The PDK used here is IHP SG13G2 with a modified .lib file: the timing, capacitance and power values were changed, while the .lef, .gds and wire RC files are unchanged. All results below are for the modified .lib, and differ from what the original PDK gives.

$ cat src/rtl/fifo_pkg.sv
// Shared definitions for the ingress byte queue.
//   ingress_state_t : handshake FSM states toward the deserializer
//   DEPTH_DEF       : default queue depth (entries)
//   DATA_W_DEF      : default byte width
//   PTR_W           : pointer width for the default depth
package fifo_pkg;

  typedef enum logic {
    IDLE     = 1'b0,
    WAIT_LOW = 1'b1
  } ingress_state_t;

  localparam int unsigned DEPTH_DEF  = 8;
  localparam int unsigned DATA_W_DEF = 8;
  localparam int unsigned PTR_W      = $clog2(DEPTH_DEF);

endpackage

$ cat src/rtl/fifo_ingress_ctrl_sync_ff.sv
// Multi-stage flop chain that brings an asynchronous level into the local
// clock domain.
//   clk   : destination clock
//   reset : asynchronous, active-high; clears every stage
//   d     : asynchronous input level
//   q     : synchronised level, STAGES clock edges behind d
module sync_ff #(
  parameter int unsigned STAGES = 2
) (
  input  logic clk,
  input  logic reset,
  input  logic d,
  output logic q
);

  logic [STAGES-1:0] chain;

  always_ff @(posedge clk or posedge reset) begin
    if (reset) begin
      chain <= '0;
    end else begin
      chain[0] <= d;
      for (int unsigned i = 1; i < STAGES; i++) begin
        chain[i] <= chain[i-1];
      end
    end
  end

  assign q = chain[STAGES-1];

endmodule

$ cat src/rtl/fifo_ingress_ctrl.sv
// Byte queue with an integrated 4-phase handshake toward the deserializer.
// Each byte presented on data_ready_in/data_in is captured once, acknowledged
// on ack_out and stored in a circular buffer; each rising edge of dequeue_in
// pops one byte to data_out.
//   clk_10KHz     : queue clock
//   reset         : asynchronous, active-high
//   data_ready_in : deserializer byte valid (foreign domain, level)
//   data_in       : deserializer byte, held stable while data_ready_in=1
//   ack_out       : 4-phase acknowledge back to the deserializer
//   dequeue_in    : pop request (asynchronous level, one pop per rise)
//   data_out      : last popped byte
//   len_out       : current occupancy 0..DEPTH
//   full_out      : len_out == DEPTH
//   empty_out     : len_out == 0
module fifo_ingress_ctrl
  import fifo_pkg::*;
#(
  parameter int unsigned DEPTH       = DEPTH_DEF,
  parameter int unsigned DATA_W      = DATA_W_DEF,
  parameter int unsigned LEN_W       = 8,
  parameter int unsigned SYNC_STAGES = 2
) (
  input  logic              clk_10KHz,
  input  logic              reset,
  input  logic              data_ready_in,
  input  logic [DATA_W-1:0] data_in,
  output logic              ack_out,
  input  logic              dequeue_in,
  output logic [DATA_W-1:0] data_out,
  output logic [LEN_W-1:0]  len_out,
  output logic              full_out,
  output logic              empty_out
);

  localparam int unsigned AW = (DEPTH > 1) ? $clog2(DEPTH) : 1;
  localparam int unsigned CW = $clog2(DEPTH + 1);

  logic              rdy_s;
  logic              deq_s;
  logic              deq_s_d;
  logic              pop_req;
  ingress_state_t    state;
  logic [AW-1:0]     wr_ptr;
  logic [AW-1:0]     rd_ptr;
  logic [CW-1:0]     cnt;
  logic [CW-1:0]     cnt_nxt;
  logic              wr_en;
  logic              rd_en;
  logic [DATA_W-1:0] mem [DEPTH];

  sync_ff #(.STAGES(SYNC_STAGES)) u_sync_rdy (
    .clk   (clk_10KHz),
    .reset (reset),
    .d     (data_ready_in),
    .q     (rdy_s)
  );

  sync_ff #(.STAGES(SYNC_STAGES)) u_sync_deq (
    .clk   (clk_10KHz),
    .reset (reset),
    .d     (dequeue_in),
    .q     (deq_s)
  );

  always_ff @(posedge clk_10KHz or posedge reset) begin
    if (reset) deq_s_d <= 1'b0;
    else       deq_s_d <= deq_s;
  end

  assign pop_req = deq_s & ~deq_s_d;

  // Write and pop are both qualified on the pre-edge flags: a full queue
  // refuses the write (retried next cycle), an empty queue ignores the pop.
  assign wr_en = (state == IDLE) & rdy_s & ~full_out;
  assign rd_en = pop_req & ~empty_out;

  always_comb begin
    cnt_nxt = cnt;
    case ({wr_en, rd_en})
      2'b10:   cnt_nxt = cnt + CW'(1);
      2'b01:   cnt_nxt = cnt - CW'(1);
      default: cnt_nxt = cnt;
    endcase
  end

  always_ff @(posedge clk_10KHz or posedge reset) begin
    if (reset) begin
      state   <= IDLE;
      ack_out <= 1'b0;
    end else begin
      case (state)
        IDLE: begin
          if (wr_en) begin
            ack_out <= 1'b1;
            state   <= WAIT_LOW;
          end
        end
        WAIT_LOW: begin
          if (!rdy_s) begin
            ack_out <= 1'b0;
            state   <= IDLE;
          end
        end
        default: begin
          ack_out <= 1'b0;
          state   <= IDLE;
        end
      endcase
    end
  end

  always_ff @(posedge clk_10KHz or posedge reset) begin
    if (reset) begin
      wr_ptr    <= '0;
      rd_ptr    <= '0;
      cnt       <= '0;
      full_out  <= 1'b0;
      empty_out <= 1'b1;
      data_out  <= '0;
    end else begin
      if (wr_en) wr_ptr <= wr_ptr + AW'(1);
      if (rd_en) begin
        rd_ptr   <= rd_ptr + AW'(1);
        data_out <= mem[rd_ptr];
      end
      cnt       <= cnt_nxt;
      full_out  <= (cnt_nxt == CW'(DEPTH));
      empty_out <= (cnt_nxt == '0);
    end
  end

  // Storage carries no reset; contents are only read after being written.
  always_ff @(posedge clk_10KHz) begin
    if (wr_en) mem[wr_ptr] <= data_in;
  end

  assign len_out = LEN_W'(cnt);

endmodule
$ cat config.mk
export PLATFORM = ihp-sg13g2
export DESIGN_NAME = fifo_ingress_ctrl
export DESIGN_NICKNAME = d
export VERILOG_FILES = /design/src/rtl/fifo_pkg.sv /design/src/rtl/fifo_ingress_ctrl_sync_ff.sv /design/src/rtl/fifo_ingress_ctrl.sv
export SDC_FILE = /design/constraint.sdc
export NUM_CORES = 1
export LEC_CHECK = 0
export BUFFER_PORTS_ARGS = -buffer_cell sg13g2_buf_4
export CORE_MARGIN = 24
export CORE_UTILIZATION = 53
export DETAILED_ROUTE_END_ITERATION = 12
export LIB_FILES = /design/modified/sg13g2_stdcell_typ_1p20V_25C.lib
export PLACE_DENSITY_LB_ADDON = 0.05
export REMOVE_ABC_BUFFERS = 1
export SYNTH_ARGS = -nofsm -noshare
export SYNTH_HDL_FRONTEND = slang
export SYNTH_SLANG_ARGS = --single-unit
$ cat constraint.sdc
create_clock -name clk_10KHz -period 0.9 [get_ports clk_10KHz]
set_input_delay 0.09 -clock clk_10KHz [delete_from_list [all_inputs] [get_ports clk_10KHz]]
set_output_delay 0.09 -clock clk_10KHz [all_outputs]
set_load 0.01 [all_outputs]
$ cat ihp-sg13g2_excerpts/config.mk
# Excerpt of ihp-sg13g2/config.mk
# A value set with ?= is a default, which the design's own settings replace.
export DONT_USE_CELLS += \
sg13g2_lgcp_1 \
sg13g2_sighold \
sg13g2_slgcp_1 \
sg13g2_dfrbp_2
export CORE_MARGIN ?= 17.5
export PLACE_DENSITY ?= 0.65
export MIN_ROUTING_LAYER    ?= Metal2
export MAX_ROUTING_LAYER    ?= Metal5
$ cat ihp-sg13g2_excerpts/tech.lef
# Excerpt of ihp-sg13g2/lef/sg13g2_tech.lef
LAYER Metal2
  TYPE ROUTING ;
  DIRECTION VERTICAL ;
  PITCH 0.48 ;
  WIDTH 0.20 ;
END Metal2
LAYER Metal3
  TYPE ROUTING ;
  DIRECTION HORIZONTAL ;
  PITCH 0.42 ;
  WIDTH 0.20 ;
END Metal3
LAYER Metal4
  TYPE ROUTING ;
  DIRECTION VERTICAL ;
  PITCH 0.48 ;
  WIDTH 0.20 ;
END Metal4
LAYER Metal5
  TYPE ROUTING ;
  DIRECTION HORIZONTAL ;
  PITCH 0.42 ;
  WIDTH 0.20 ;
END Metal5
# Excerpt of ihp-sg13g2/lef/sg13g2_stdcell.lef
SITE CoreSite
  CLASS CORE ;
  SIZE 0.48 BY 3.78 ;
END CoreSite
$ cat ihp-sg13g2_excerpts/setRC.tcl
# Excerpt of ihp-sg13g2/setRC.tcl
# Resistance in kohm and capacitance in pF, per um of wire. Final timing uses extracted values instead.
set_layer_rc -layer Metal2 -resistance 2.53519E-03 -capacitance 1.69121E-04
set_layer_rc -layer Metal3 -resistance 1.54329E-03 -capacitance 1.82832E-04
set_layer_rc -layer Metal4 -resistance 6.31424E-04 -capacitance 1.66454E-04
set_layer_rc -layer Metal5 -resistance 6.84051E-04 -capacitance 8.57431E-05
set_wire_rc -signal -resistance 2.07259E-03 -capacitance 1.73072E-04
set_wire_rc -clock -resistance 2.48603E-03 -capacitance 1.44812E-04
$ cat ihp-sg13g2_excerpts/modified/cells.lib
/* modified .lib (not the original values) */
/* Excerpt of the modified library that the flow read. Cells: for some kinds of gate, the type with
   the most instances after synthesis of the first run. Some cells of the worst setup path after
   layout of the first run are included. Some of that path's arcs have their delay table, with only
   the index points near the path's slews and loads. Of an arc's conditions, only those that set its
   delay on the path are kept. The other tables are samples, cut to their first index points.
   Everything else is left out. */
/* /design/modified/sg13g2_stdcell_typ_1p20V_25C.lib (modified) */
library (sg13g2_stdcell_typ_1p20V_25C) {
  delay_model : table_lookup;
  capacitive_load_unit (1,pf);
  leakage_power_unit : "1pW";
  time_unit : "1ns";
  voltage_unit : "1V";
  input_threshold_pct_fall : 50;
  input_threshold_pct_rise : 50;
  nom_voltage : 1.2;
  output_threshold_pct_fall : 50;
  output_threshold_pct_rise : 50;
  slew_lower_threshold_pct_fall : 20;
  slew_lower_threshold_pct_rise : 20;
  slew_upper_threshold_pct_fall : 80;
  slew_upper_threshold_pct_rise : 80;
  power_lut_template (POWER_7x7ds1) {
    variable_1 : input_transition_time;
    variable_2 : total_output_net_capacitance;
  }
  lu_table_template (TIMING_DELAY_7x7ds1) {
    variable_1 : input_net_transition;
    variable_2 : total_output_net_capacitance;
  }
  power_lut_template (passive_POWER_7x1ds1) {
    variable_1 : input_transition_time;
  }
  cell (sg13g2_a21oi_1) {
    area : 9.072;
    cell_leakage_power : 175.15;
    pin (Y) {
      direction : "output";
      function : "!((A1*A2)+B1)";
      timing () {
        related_pin : "A1";
        timing_sense : negative_unate;
        timing_type : combinational;
        cell_rise (TIMING_DELAY_7x7ds1) {
          index_1 ("0.0186, 0.0966, 0.174");
          index_2 ("0.001, 0.0234");
          values ( \
            "0.0562922, 0.214444", \
            "0.0871774, 0.253394", \
            "0.104084, 0.286142" \
          );
        }
      }
    }
    pin (A1) {
      direction : "input";
      capacitance : 0.00346601;
    }
    pin (A2) {
      direction : "input";
      capacitance : 0.00350691;
    }
    pin (B1) {
      direction : "input";
      capacitance : 0.00331003;
    }
  }
  cell (sg13g2_and2_1) {
    area : 9.072;
    cell_leakage_power : 181.645;
    pin (X) {
      direction : "output";
      function : "(A*B)";
      timing () {
        related_pin : "A";
        timing_sense : positive_unate;
        timing_type : combinational;
        cell_rise (TIMING_DELAY_7x7ds1) {
          index_1 ("0.0186, 0.0966, 0.174");
          index_2 ("0.001, 0.0234");
          values ( \
            "0.0629826, 0.128328", \
            "0.0935628, 0.159833", \
            "0.11363, 0.180685" \
          );
        }
      }
    }
    pin (A) {
      direction : "input";
      capacitance : 0.00223745;
    }
    pin (B) {
      direction : "input";
      capacitance : 0.00223179;
    }
  }
  cell (sg13g2_buf_1) {
    area : 7.2576;
    pin (X) {
      direction : "output";
      function : "A";
      timing () {
        related_pin : "A";
        timing_sense : positive_unate;
        timing_type : combinational;
        cell_fall (TIMING_DELAY_7x7ds1) {
          index_1 ("0.0186, 0.0966, 0.174");
          index_2 ("0.001, 0.0234");
          values ( \
            "0.0595491, 0.121917", \
            "0.0965939, 0.160614", \
            "0.119126, 0.184714" \
          );
        }
      }
    }
    pin (A) {
      direction : "input";
      capacitance : 0.00237656;
    }
  }
  cell (sg13g2_buf_4) {
    area : 14.5152;
    cell_leakage_power : 597.117;
    pin (X) {
      direction : "output";
      function : "A";
      timing () {
        related_pin : "A";
        timing_sense : positive_unate;
        timing_type : combinational;
        cell_fall (TIMING_DELAY_7x7ds1) {
          index_1 ("0.0186, 0.0966");
          index_2 ("0.001, 0.0936");
          values ( \
            "0.0705624, 0.14311", \
            "0.112825, 0.186512" \
          );
        }
      }
      internal_power () {
        related_pin : "A";
        rise_power (POWER_7x7ds1) {
          index_1 ("0.0186, 0.0966, 0.174");
          index_2 ("0.001, 0.0936, 0.156");
          values ( \
            "0.0127363, 0.0139937, 0.0140939", \
            "0.0125497, 0.0134267, 0.0136434", \
            "0.0127457, 0.0132473, 0.0133821" \
          );
        }
      }
    }
    pin (A) {
      direction : "input";
      capacitance : 0.00388726;
    }
  }
  cell (sg13g2_dfrbpq_1) {
    area : 48.9888;
    cell_leakage_power : 607.514;
    pin (Q) {
      direction : "output";
      function : "IQ";
    }
    pin (CLK) {
      direction : "input";
      capacitance : 0.00324053;
      internal_power () {
        rise_power (passive_POWER_7x1ds1) {
          index_1 ("0.0186, 0.0966");
          values ( \
            "0.0117096, 0.0113001" \
          );
        }
      }
    }
    pin (D) {
      direction : "input";
      capacitance : 0.00166096;
    }
    pin (RESET_B) {
      direction : "input";
      capacitance : 0.00595139;
    }
    ff (IQ,IQN) {
      clear : "RESET_B'";
      clocked_on : "CLK";
      next_state : "D";
    }
  }
  cell (sg13g2_dfrbpq_2) {
    area : 50.8032;
    pin (Q) {
      direction : "output";
      function : "IQ";
      timing () {
        related_pin : "CLK";
        timing_sense : non_unate;
        timing_type : rising_edge;
        cell_fall (TIMING_DELAY_7x7ds1) {
          index_1 ("0.0186, 0.0966");
          index_2 ("0.001, 0.0468");
          values ( \
            "0.191815, 0.263544", \
            "0.235029, 0.306675" \
          );
        }
      }
    }
    pin (CLK) {
      direction : "input";
      capacitance : 0.0032515;
    }
    pin (D) {
      direction : "input";
      capacitance : 0.00166524;
    }
    pin (RESET_B) {
      direction : "input";
      capacitance : 0.00600294;
    }
    ff (IQ,IQN) {
      clear : "RESET_B'";
      clocked_on : "CLK";
      next_state : "D";
    }
  }
  cell (sg13g2_inv_1) {
    area : 5.4432;
    cell_leakage_power : 119.706;
    pin (Y) {
      direction : "output";
      function : "!(A)";
      timing () {
        related_pin : "A";
        timing_sense : negative_unate;
        timing_type : combinational;
        cell_rise (TIMING_DELAY_7x7ds1) {
          index_1 ("0.0186, 0.0966");
          index_2 ("0.001, 0.0234");
          values ( \
            "0.0187139, 0.0772562", \
            "0.0362484, 0.115915" \
          );
        }
      }
    }
    pin (A) {
      direction : "input";
      capacitance : 0.00235131;
    }
  }
  cell (sg13g2_mux2_1) {
    area : 18.144;
    cell_leakage_power : 445.874;
    pin (X) {
      direction : "output";
      function : "(!S*A0)+(S*A1)";
      timing () {
        related_pin : "S";
        timing_sense : negative_unate;
        timing_type : combinational;
        when : "(A0 * !A1)";
        cell_rise (TIMING_DELAY_7x7ds1) {
          index_1 ("0.0186, 0.0966, 0.174");
          index_2 ("0.001, 0.0234, 0.039");
          values ( \
            "0.114406, 0.182956, 0.226202", \
            "0.147374, 0.216027, 0.259287", \
            "0.167877, 0.236504, 0.279686" \
          );
        }
      }
      internal_power () {
        related_pin : "S";
        rise_power (POWER_7x7ds1) {
          index_1 ("0.0186, 0.0966");
          index_2 ("0.001, 0.0234");
          values ( \
            "0.0084414, 0.00879535", \
            "0.00835645, 0.00869246" \
          );
        }
      }
    }
    pin (A0) {
      direction : "input";
      capacitance : 0.00305861;
    }
    pin (A1) {
      direction : "input";
      capacitance : 0.00317307;
    }
    pin (S) {
      direction : "input";
      capacitance : 0.00555534;
    }
  }
  cell (sg13g2_nand2_1) {
    area : 7.2576;
    cell_leakage_power : 95.8698;
    pin (Y) {
      direction : "output";
      function : "!(A*B)";
    }
    pin (A) {
      direction : "input";
      capacitance : 0.00279935;
    }
    pin (B) {
      direction : "input";
      capacitance : 0.00288878;
    }
  }
  cell (sg13g2_nand4_1) {
    area : 10.8864;
    pin (Y) {
      direction : "output";
      function : "!(A*B*C*D)";
      timing () {
        related_pin : "D";
        timing_sense : negative_unate;
        timing_type : combinational;
        cell_fall (TIMING_DELAY_7x7ds1) {
          index_1 ("0.0186, 0.0966, 0.174");
          index_2 ("0.001, 0.0234");
          values ( \
            "0.0555807, 0.174796", \
            "0.072892, 0.19429", \
            "0.084755, 0.210002" \
          );
        }
      }
    }
    pin (A) {
      direction : "input";
      capacitance : 0.0027849;
    }
    pin (B) {
      direction : "input";
      capacitance : 0.00292003;
    }
    pin (C) {
      direction : "input";
      capacitance : 0.0029382;
    }
    pin (D) {
      direction : "input";
      capacitance : 0.00290936;
    }
  }
  cell (sg13g2_nor2_1) {
    area : 7.2576;
    cell_leakage_power : 121.068;
    pin (Y) {
      direction : "output";
      function : "!(A+B)";
    }
    pin (A) {
      direction : "input";
      capacitance : 0.00264539;
    }
    pin (B) {
      direction : "input";
      capacitance : 0.00253958;
    }
  }
  cell (sg13g2_nor3_2) {
    area : 16.3296;
    pin (Y) {
      direction : "output";
      function : "!(A+B+C)";
      timing () {
        related_pin : "A";
        timing_sense : negative_unate;
        timing_type : combinational;
        cell_rise (TIMING_DELAY_7x7ds1) {
          index_1 ("0.0186, 0.0966");
          index_2 ("0.001, 0.0468");
          values ( \
            "0.0600455, 0.236081", \
            "0.0816057, 0.259609" \
          );
        }
      }
    }
    pin (A) {
      direction : "input";
      capacitance : 0.00501093;
    }
    pin (B) {
      direction : "input";
      capacitance : 0.00500407;
    }
    pin (C) {
      direction : "input";
      capacitance : 0.00484751;
    }
  }
  cell (sg13g2_o21ai_1) {
    area : 9.072;
    cell_leakage_power : 220.354;
    pin (Y) {
      direction : "output";
      function : "!((A1+A2)*B1)";
      timing () {
        related_pin : "A1";
        timing_sense : negative_unate;
        timing_type : combinational;
        cell_rise (TIMING_DELAY_7x7ds1) {
          index_1 ("0.0186, 0.0966, 0.174");
          index_2 ("0.001, 0.0234, 0.039");
          values ( \
            "0.0481259, 0.161011, 0.238308", \
            "0.0686508, 0.184343, 0.261844", \
            "0.0819965, 0.204311, 0.282095" \
          );
        }
      }
    }
    pin (A1) {
      direction : "input";
      capacitance : 0.0032704;
    }
    pin (A2) {
      direction : "input";
      capacitance : 0.00324038;
    }
    pin (B1) {
      direction : "input";
      capacitance : 0.00311334;
    }
  }
  cell (sg13g2_or3_1) {
    area : 12.7008;
    cell_leakage_power : 267.011;
    pin (X) {
      direction : "output";
      function : "(A+B+C)";
      timing () {
        related_pin : "A";
        timing_sense : positive_unate;
        timing_type : combinational;
        cell_rise (TIMING_DELAY_7x7ds1) {
          index_1 ("0.0186, 0.0966, 0.174");
          index_2 ("0.001, 0.0234");
          values ( \
            "0.0529362, 0.108402", \
            "0.0864624, 0.142251", \
            "0.109256, 0.16594" \
          );
        }
      }
    }
    pin (A) {
      direction : "input";
      capacitance : 0.00285365;
    }
    pin (B) {
      direction : "input";
      capacitance : 0.00278039;
    }
    pin (C) {
      direction : "input";
      capacitance : 0.00264339;
    }
  }
  cell (sg13g2_tiehi) {
    area : 7.2576;
    cell_leakage_power : 100.454;
    pin (L_HI) {
      direction : "output";
      function : "1";
    }
  }
  cell (sg13g2_xnor2_1) {
    area : 14.5152;
    cell_leakage_power : 449.912;
    pin (Y) {
      direction : "output";
      function : "!(A^B)";
      timing () {
        related_pin : "A";
        timing_sense : non_unate;
        timing_type : combinational;
        cell_rise (TIMING_DELAY_7x7ds1) {
          index_1 ("0.0186, 0.0966, 0.174");
          index_2 ("0.001, 0.0234, 0.039");
          values ( \
            "0.0571159, 0.195736, 0.290164", \
            "0.0860347, 0.229512, 0.324323", \
            "0.104, 0.258685, 0.354315" \
          );
        }
      }
    }
    pin (A) {
      direction : "input";
      capacitance : 0.00607153;
    }
    pin (B) {
      direction : "input";
      capacitance : 0.00549537;
    }
  }
}
# results with the modified .lib
Cells and area after synthesis of the first run, for the excerpt's cell types
{"cell_type": "dfrbpq_1", "count": 91, "area_um2": 4458.0}
{"cell_type": "mux2_1", "count": 65, "area_um2": 1179.4}
{"cell_type": "nand2_1", "count": 12, "area_um2": 87.1}
{"cell_type": "buf_4", "count": 9, "area_um2": 130.6}
{"cell_type": "a21oi_1", "count": 9, "area_um2": 81.6}
{"cell_type": "o21ai_1", "count": 9, "area_um2": 81.6}
{"cell_type": "and2_1", "count": 7, "area_um2": 63.5}
{"cell_type": "xnor2_1", "count": 6, "area_um2": 87.1}
{"cell_type": "buf_1", "count": 6, "area_um2": 43.5}
{"cell_type": "nor2_1", "count": 6, "area_um2": 43.5}
{"cell_type": "inv_1", "count": 5, "area_um2": 27.2}
{"cell_type": "nand4_1", "count": 3, "area_um2": 32.7}
{"cell_type": "nor3_2", "count": 1, "area_um2": 16.3}
{"cell_type": "or3_1", "count": 1, "area_um2": 12.7}
{"cell_type": "tiehi", "count": 1, "area_um2": 7.3}
{"cell_type": "other types (18)", "count": 52, "area_um2": 1081.3}
{"cell_type": "total", "count": 283, "area_um2": 7433.5}

Slew, load and delay along the final worst setup path of the first run
Loads are pin plus wire capacitance. Wire resistance can move a delay away from a plain table lookup.
{"block": "layout_launch", "path_type": "register -> register", "launch_clk_at_ns": 0.4036}
{"cell_type": "dfrbpq_2", "pins": "CLK to Q", "edge_in_out": "rise to fall", "input_wire_delay_ns": 0.0000, "in_slew_ns": 0.0437, "output_load_pF": 0.0286, "arc_delay_ns": 0.2486, "t_out_ns": 0.6522}
{"cell_type": "buf_1", "pins": "A to X", "edge_in_out": "fall to fall", "input_wire_delay_ns": 0.0006, "in_slew_ns": 0.0649, "output_load_pF": 0.0061, "arc_delay_ns": 0.0958, "t_out_ns": 0.7486}
{"cell_type": "nor3_2", "pins": "A to Y", "edge_in_out": "fall to rise", "input_wire_delay_ns": 0.0001, "in_slew_ns": 0.0332, "output_load_pF": 0.0196, "arc_delay_ns": 0.1358, "t_out_ns": 0.8845}
{"cell_type": "nand4_1", "pins": "D to Y", "edge_in_out": "rise to fall", "input_wire_delay_ns": 0.0002, "in_slew_ns": 0.1334, "output_load_pF": 0.0094, "arc_delay_ns": 0.1250, "t_out_ns": 1.0096}
{"cell_type": "buf_4", "pins": "A to X", "edge_in_out": "fall to fall", "input_wire_delay_ns": 0.0000, "in_slew_ns": 0.0946, "output_load_pF": 0.0404, "arc_delay_ns": 0.1424, "t_out_ns": 1.1521}
{"cell_type": "mux2_1", "pins": "S to X", "edge_in_out": "fall to rise", "input_wire_delay_ns": 0.0010, "in_slew_ns": 0.0518, "output_load_pF": 0.0026, "arc_delay_ns": 0.1333, "t_out_ns": 1.2864}
{"block": "layout_path_end", "arrival_ns": 1.2865, "required_time_ns": 1.1683, "path_slack_ns": -0.1182}

# results with the modified .lib
==> results of run 1 <==
-- placed cells by master (no fill, tap or decap), types with 9 or more instances in the layout --
master and n:
nand2_1 10, mux2_1 65, buf_4 39, buf_2 12, dlygate4sd3_1 10, dfrbpq_1 76, buf_8 29, tiehi 64
o21ai_1 9, mux4_1 16, dfrbpq_2 15, buf_1 33
-- routing by layer --
layer,wire [um],vias to the layer above
Metal1,-,1374
Metal2,6810,1197
Metal3,5400,16
Metal4,60,0
Metal5,0,-
-- stage by stage --
| stage | util, % | setup TNS (ps) | cells | setup slack [ps] |
|---|---|---|---|---|
| floorplan | - | -10670 | 328 | -327 |
| global placement | 63.7 | -3890 | 398 | -112 |
| detailed placement | 63.7 | -4400 | 398 | -147 |
| CTS | 70.5 | -4240 | 442 | -126 |
| global route | 71.7 | -11330 | 454 | -185 |
| finish | 71.7 | -5910 | 454 | -118 |
-- flip-flops by register name, indices dropped and copies added (netlist names) --
| name | count |
|---|---|
| rd_ptr | 3 |
| mem | 64 |
| u_sync_deq.chain | 2 |
| state | 1 |
| data_out | 8 |
| u_sync_rdy.chain | 2 |
| full_out | 1 |
| cnt | 4 |
| wr_ptr | 3 |
| deq_s_d | 1 |
| empty_out | 1 |
| ack_out | 1 |
-- final cells by class --
class | count | area (sq um) | share of cell area (%)
multi-input cells | 163 | 2690 | 28.0
repair buffers | 104 | 1430 | 14.9
tie cells | 68 | 494 | 5.14
inverters | 6 | 38.1 | 0.397
clock buffers | 22 | 464 | 4.84
flip-flops and latches | 91 | 4490 | 46.7
-- worst max-delay path, stage by stage, from the launching register on --
cell and delay [ps]:
dfrbpq_2 250, buf_1 100, nor3_2 140, nand4_1 120, buf_4 140, mux2_1 130
-- cell families after synthesis --
logic type	share of synthesized area, %
multiplexers	24.1
other	0.195
AND/OR/NAND/NOR	6.42
XOR/XNOR	1.95
flip-flops	60.0
buffers and inverters	4.52
AO/OA/AOI/OAI	2.88
-- power groups by stage --
stage / clock (mW) / sequential, mW / combinational (mW)
3_5_place_dp: 0 / 9.35 / 3.73
2_1_floorplan: 0 / 9.36 / 2.35
6_report: 2.19 / 9.30 / 4.28
4_1_cts: 2.23 / 9.32 / 4.06
5_1_grt: 2.39 / 9.48 / 4.64
3_3_place_gp: 0 / 9.30 / 3.67
-- final timing paths --
path / startpoint / to / cells after the start
min in group clk_10KHz: data_ready_in / u_sync_rdy.chain[0]$_DFF_PP0_ / 2
min reg2reg: u_sync_rdy.chain[0]$_DFF_PP0_ / u_sync_rdy.chain[1]$_DFF_PP0_ / 0
max reg2reg: full_out$_DFF_PP0_ / mem[7][2]$_DFFE_PP_ / 5
max: full_out$_DFF_PP0_ / mem[7][2]$_DFFE_PP_ / 5
min: reset / wr_ptr[0]$_DFFE_PP0P_ / 2
max in group asynchronous: reset / empty_out$_DFF_PP1_ / 3
-- repair_timing --
action | in CTS | in global routing
hold buffers | 10 | 0
pin swaps | 9 | 8
setup buffers | 12 | 15
endpoints found under the setup margin | 86 | 93
gates resized for setup | 36 | 21
gates cloned | 0 | 0
hold endpoints to repair | 66 | 0
==> impl_metrics.json, run 1 <==
{
  "status": "complete, but fails checks",
  "violations": "fanout limit, setup timing",
  "path_clk_slew_ps": 40,
  "yosysWarnings": 1,
  "tightestPinTransition_ps": 233,
  "antenna_left": 0,
  "drive_above_1_share_pct": 26.0,
  "stdcell_area_sq_um": 9600,
  "core_sq_um": 13400,
  "swShare_pct": 22.7,
  "gp_congestion": 0.495,
  "crit_path_end_kind": "flop",
  "clock-sinks": 91,
  "power.total_mw": 15.8,
  "drv_fanout": 1,
  "antenna_found_initial": 0,
  "relSlewSlack_pct": 90.7,
  "drc": 0,
  "rsz0062_at_grt": "yes",
  "ys_seq_area_share_pct": 60.0,
  "die_w_um": 166,
  "vdd_drop_max_mv": 20.9,
  "synth-seq-cells": 91,
  "finalCritPeriodShare_pct": 113,
  "rows": 30,
  "combPwrFrac_pct": 27.1,
  "power.share.sequential_pct": 59.0,
  "powerDensity_nw_per_um2": 1640,
  "nets": 463,
  "synth_common_cells": "dfrbpq_1, mux2_1, mux4_1, nand2_1",
  "drt-total-wl_mm": 12.3,
  "metal2_usage_pct": 15.7,
  "yosysMostFrequentCell": "dfrbpq_1",
  "numCtsBuffers": 17,
  "portBuffers": 26,
  "grt_pass1_wl_mm": 19.7,
  "period_needed_ps": 1020,
  "routed-via-count": 2587,
  "synth.distinct_cells": 33,
  "clk_latency_ps": 400,
  "max-clock-path-buffers": 2,
  "cts_tree": "done",
  "worst_setup_path_start_kind": "flop",
  "crit_path_max_fanout": 5,
  "die_y_um": 166,
  "synth_area_sq_um": 7430,
  "layout_setup_ws_ps": -118,
  "grt_max_degree": 17,
  "critPathKind": "flop to flop",
  "use_metal3_pct": 10.1,
  "synth_top_cell_area_share_pct": 60.0,
  "overflow": 0,
  "fmax_mhz": 982,
  "drt_first_iter_violations": 106,
  "grt_use_metal4_pct": 0,
  "drtPass1Iterations": 4,
  "cp.arrival_ps": 1290,
  "required_ps": 1170,
  "die_area_sq_um": 27700,
  "worst-r2r-setup-slack_ps": -120,
  "start_util_pct": 55.5,
  "p_clk_share_pct": 13.9,
  "p_int_mw": 12.2,
  "fin_skew_ps": 6.81,
  "power.net_switching_mw": 3.58,
  "fillers": 555,
  "antenna_cells": 0,
  "grt_pass1_vias": 2902,
  "io_pins": 31,
  "setup_violations": 84,
  "cap_violations": 0,
  "hold_viol": 0,
  "syn_area_per_cell_sq_um": 26.3,
  "slew_viol_final": 0,
  "cts_root_buf": "buf_4",
  "yosys.area.top_type": "dfrbpq_1",
  "syn_inst": 283,
  "synth_top_flop_cell": "dfrbpq_1",
  "power_leakage_nw": 529,
  "area_growth_pct": 29.1,
  "hp-class": "primary input to async pin",
  "wire_per_inst_um": 27.0,
  "whs_ps": 35.9,
  "top_usage_layer": "Metal2",
  "postPlaceCellArea_sq_um": 8530,
  "track_usage_pct": 6.29,
  "hpwl_mm": 8.72,
  "taps": 0,
  "ctsHtreeMaxLevel": 4,
  "viasPerCell": 5.70,
  "netlist_top_cells_area": "dfrbpq_1, mux2_1, mux4_1"
}
(Power assumes the default switching activity.)
==> inputs of run 2 (changes only) <==
Settings changed: CORE_UTILIZATION 53 to 63.
Clock period 0.9 ns to 1.2 ns, I/O delays scaled along.
# results with the modified .lib
==> run 2 against run 1 <==
The flow finishes with violations (fanout limit). Combinational power fell by 38%. Sequential share of layout area rose by 3.5 points. Non-clock buffer count fell by 41. Via count fell by 4.6%. Wire length fell by 3.3%. Largest cell class unchanged. Total power fell by 29%. First-iteration DRC count rose by 19%.
==> impl_metrics.json, run 2 (synthesized netlist as in run 1, its figures left out) <==
{
  "status": "complete, but fails checks",
  "violations": "fanout limit",
  "wire_per_inst_um": 28.8,
  "die_y_um": 157,
  "cp_common_cell": "buf_1",
  "fillers": 435,
  "drtPass1Iterations": 5,
  "crit_chain": "nand3b_1, buf_1, buf_1, xnor2_1",
  "drt-total-wl_mm": 11.9,
  "largest_register": "mem",
  "antenna_left": 0,
  "crit_path_max_incr_delay_ps": 220,
  "fmax_mhz": 931,
  "path_buf_inv": 2,
  "powerDensity_nw_per_um2": 1270,
  "die_w_um": 157,
  "regToRegStartpoint": "u_sync_deq.chain[1]$_DFF_PP0_",
  "grt_pass1_wl_mm": 18.8,
  "ctsHtreeMaxLevel": 4,
  "clock-sinks": 91,
  "portBuffers": 26,
  "dp.cells": 381,
  "stdcell_area_sq_um": 8880,
  "vdd_drop_max_mv": 9.47,
  "drive_above_1_share_pct": 16.2,
  "mostFrequentLayoutCell": "dfrbpq_1",
  "taps": 0,
  "routed-via-count": 2467,
  "fin_skew_ps": 3.25,
  "critPathKind": "flop to flop",
  "core_sq_um": 11500,
  "grt_pass1_vias": 2668,
  "period_needed_ps": 1070,
  "viasPerCell": 5.97,
  "largest_register_ffs": 64,
  "route.metal3.wl_mm": 5.13,
  "antenna_cells": 0,
  "cp-startpoint": "u_sync_deq.chain[1]$_DFF_PP0_",
  "reg_top3": "mem x64, data_out x8, cnt x4",
  "max-clock-path-buffers": 2,
  "relSlewSlack_pct": 88.1,
  "drv_fanout": 1,
  "worst_setup_path_start_kind": "flop",
  "gp_congestion": 0.469,
  "overflow": 0,
  "setup_violations": 0,
  "cp_slowest_cell": "buf_1",
  "path_clk_slew_ps": 40,
  "ctsHoldBuffers": 10,
  "crit_family": "buffers and inverters",
  "rsz0062_at_grt": "no",
  "slew_viol_final": 0,
  "tightestPinTransition_ps": 298,
  "hold_viol": 0,
  "cp.arrival_ps": 1330,
  "area_growth_pct": 19.5,
  "hp-class": "primary input to async pin",
  "cap_violations": 0,
  "power_leakage_nw": 377,
  "cts-resized-gates": 0,
  "stdcell_count": 413,
  "cts_root_buf": "buf_4",
  "clk_latency_ps": 390,
  "numCtsBuffers": 17,
  "crit_path_end_kind": "flop",
  "hpwl_mm": 8.44,
  "required_ps": 1450,
  "final_cell_mix": "dfrbpq_1, mux2_1, tiehi",
  "postPlaceCellArea_sq_um": 8260,
  "metal4_length_um": 239,
  "crit_path_max_fanout": 8,
  "drc": 0,
  "fin_util_pct": 77.4,
  "track_usage_pct": 7.07,
  "start_util_pct": 64.7,
  "drt_first_iter_violations": 126,
  "finalCritPeriodShare_pct": 89.5,
  "rows": 28,
  "grt_max_degree": 17,
  "cts_tree": "done",
  "die_area_sq_um": 24500,
  "antenna_found_initial": 0,
  "cts_setup_buffers": 0,
  "metal2_length_mm": 6.51,
  "nets": 422,
  "io_pins": 31
}
[run 2: area by class of cell]
class                      instances  area [sq um]  area share [%]
sequential                        91          4460            50.2
multi-input combinational        163          2630            29.6
timing repair buffer              63           807            9.09
tie                               68           494            5.56
clock buffer                      22           464            5.23
inverter                           6          34.5           0.388
[run 2: per-layer routing]
| metal | up-vias | share of wire (%) | GRT usage, % |
|---|---|---|---|
| Metal5 | - | 0 | 0 |
| Metal4 | 0 | 2.0 | 0.0749 |
| Metal3 | 41 | 43 | 10.8 |
| Metal2 | 1135 | 55 | 18.3 |
| Metal1 | 1291 | - | - |
[run 2: final timing paths]
path | end | slack [ps] | depth (start not counted)
min in group clk_10KHz | u_sync_rdy.chain[1]$_DFF_PP0_ | 220 | 0
worst max register to register | rd_ptr[0]$_DFFE_PP0P_ | 130 | 4
worst min-delay path | wr_ptr[0]$_DFFE_PP0P_ | 140 | 2
worst min register to register | u_sync_rdy.chain[1]$_DFF_PP0_ | 220 | 0
worst max-delay path | rd_ptr[0]$_DFFE_PP0P_ | 130 | 4
max in group asynchronous | data_out[1]$_DFFE_PP0P_ | 680 | 3
[run 2: stage by stage]
| stage | hold WS, ps | power, mW | setup slack (ps) | setup TNS (ps) |
|---|---|---|---|---|
| after detailed placement | 215 | 9.67 | 140 | 0 |
| after global routing | 113 | 11.8 | 34.0 | 0 |
| after global placement | 214 | 9.55 | 149 | 0 |
| after CTS | 112 | 11.3 | 110 | 0 |
| final | 138 | 11.3 | 126 | 0 |
| after floorplan | 157 | 8.78 | -26.6 | -107 |
[run 2: report_power, final]
| group | internal [mW] | switching, mW |
|---|---|---|
| combinational | 1.59 | 1.06 |
| sequential | 6.35 | 0.635 |
| clock | 0.824 | 0.804 |
| total | 8.76 | 2.50 |
==> inputs of run 3 (changes only) <==
Settings changed: REMOVE_ABC_BUFFERS 1 to unset.
# results with the modified .lib
==> run 3 against run 2 <==
Critical path type unchanged. Worst setup slack got worse by 43 ps. The run still ends with fanout limit unresolved. Cell area is 0.33% higher. Count of clock-buffer cells in the layout is the same. Sequential power is 0.6% lower. Final cell count increased by 0.97%.
==> impl_metrics.json, run 3 (synthesized netlist as in run 1, its figures left out) <==
{
  "metal4_length_um": 144,
  "cp_slowest_cell": "dfrbpq_1",
  "die_area_sq_um": 24500,
  "drc": 0,
  "grt_max_degree": 17,
  "io_pins": 31,
  "route.metal3.wl_mm": 5.27,
  "overflow": 0,
  "regToRegStartpoint": "u_sync_rdy.chain[1]$_DFF_PP0_",
  "power.total_mw": 11.3,
  "rows": 28,
  "cp.arrival_ps": 1370,
  "crit_path_max_incr_delay_ps": 280,
  "cap_violations": 0,
  "drtPass1Iterations": 4,
  "wire_per_inst_um": 27.0,
  "worst_setup_path_start_kind": "flop",
  "antenna_found_initial": 0,
  "rr_endpoint": "mem[0][0]$_DFFE_PP_",
  "antenna_left": 0,
  "powerDensity_nw_per_um2": 1260,
  "metal2_usage_pct": 16.4,
  "track_usage_pct": 6.76,
  "start_util_pct": 64.7,
  "fin_util_pct": 77.6,
  "crit_path_end_kind": "flop",
  "drv_fanout": 1,
  "die_w_um": 157,
  "vdd_drop_max_mv": 14.6,
  "worst-r2r-setup-slack_ps": 80,
  "routed-via-count": 2390,
  "antenna_cells": 0,
  "area_growth_pct": 19.9,
  "required_ps": 1460,
  "taps": 0,
  "max-clock-path-buffers": 2,
  "drive_above_1_share_pct": 16.3,
  "clk_latency_ps": 400,
  "mostFrequentLayoutCell": "dfrbpq_1",
  "status": "complete, but fails checks",
  "largest_register": "mem",
  "grt_pass1_vias": 2710,
  "relSlewSlack_pct": 89.6,
  "nets": 426,
  "grt_use_metal4_pct": 0.169,
  "slew_viol_final": 0,
  "critPathKind": "flop to flop",
  "core_sq_um": 11500,
  "cts_tree": "done",
  "crit_path_max_fanout": 8,
  "hp-class": "primary input to async pin",
  "tightestPinTransition_ps": 260,
  "power_leakage_nw": 385,
  "r2r.worst_path.cells": 5,
  "violations": "fanout limit",
  "path_clk_slew_ps": 40,
  "crit_chain": "inv_2, nor4_2, buf_1, nand2_2, mux2_1",
  "fin_skew_ps": 6.08,
  "fillers": 412,
  "viasPerCell": 5.73,
  "setup_violations": 0,
  "portBuffers": 26,
  "use_metal3_pct": 11.1,
  "finalCritPeriodShare_pct": 93.1,
  "drt_first_iter_violations": 136,
  "reg_top3": "mem x64, data_out x8, cnt x4",
  "period_needed_ps": 1120,
  "final_cell_mix": "dfrbpq_1, mux2_1, tiehi",
  "rsz0062_at_grt": "yes",
  "metal2_length_mm": 5.83,
  "hold_viol": 0,
  "grt_pass1_wl_mm": 18.2,
  "top_usage_layer": "Metal2",
  "drt-total-wl_mm": 11.2,
  "hpwl_mm": 8.23,
  "largest_register_ffs": 64,
  "cts_root_buf": "buf_4",
  "die_y_um": 157,
  "fmax_mhz": 895,
  "gp_congestion": 0.478,
  "ctsHtreeMaxLevel": 4,
  "clock-sinks": 91,
  "numCtsBuffers": 17
}
## run 3: cell count changes in the layout (fill, tap and decap cells not counted)
cell	before	now
buf_8	18	17
nand2_2	0	1
buf_4	35	37
nand2_1	12	11
buf_1	13	17
buf_2	9	8
## run 3: worst max-delay path, delay by kind of cell, from the launching register on
family                 cells  cell delay [ps]
muxes                      1              180
buffers and inverters      2              200
DFF                        1              280
and+or+nand+nor            2              330
## run 3: report_power, final
group / total (mW) / switching, mW / internal, mW
Clock: 1.64 / 0.813 / 0.824
Combinational: 2.67 / 1.08 / 1.59
Sequential: 6.94 / 0.597 / 6.35
Total: 11.3 / 2.49 / 8.77
## run 3: how the worst max path moves through the flow
stage                                             start  slack [ps]                   to  cells after the start
final                     u_sync_rdy.chain[1]$_DFF_PP0_          80  mem[0][0]$_DFFE_PP_                      5
after global placement               full_out$_DFF_PP0_          90  mem[3][5]$_DFFE_PP_                      5
after floorplan                      full_out$_DFF_PP0_         250  mem[3][5]$_DFFE_PP_                      5
after global routing      u_sync_rdy.chain[1]$_DFF_PP0_          -9  mem[0][0]$_DFFE_PP_                      5
after detailed placement  u_sync_rdy.chain[1]$_DFF_PP0_          70  mem[0][0]$_DFFE_PP_                      4
after CTS                 u_sync_rdy.chain[1]$_DFF_PP0_          60  mem[5][5]$_DFFE_PP_                      5
## run 3: layer usage
metal	up-vias	part of all wire [%]
Metal1	1292	-
Metal2	1075	52
Metal4	0	1.3
Metal3	23	47
Metal5	-	0
## run 3: layout make-up
cell class              count  area, sq um  area share (%)
inverters                   6         34.5           0.387
flip-flops and latches     91         4460            50.0
tie cells                  68          494            5.54
repair buffers             67          833            9.34
multi-input cells         163         2630            29.5
clock buffers              22          464            5.21
## run 3: through the flow
step | hold slack [ps] | std cells | instance area [sq um] | setup TNS, ps | setup slack (ps)
CTS | 58.4 | 416 | 8880 | 0 | 55.1
detailed placement | 219 | 384 | 8260 | 0 | 69.8
global route | 44.6 | 417 | 8910 | -26.1 | -8.93
finish | 68.9 | 417 | 8910 | 0 | 83.2
global placement | 224 | 384 | 8260 | 0 | 90.0
floorplan | 157 | 349 | 7910 | 0 | 246
## run 3: timing repair
| action | 4_1_cts | 5_1_grt |
|---|---|---|
| hold buffers | 10 | 0 |
| setup buffers | 0 | 1 |
| resized for setup | 0 | 5 |
| endpoints found under the setup margin | 0 | 28 |
| hold endpoints to repair | 66 | 0 |
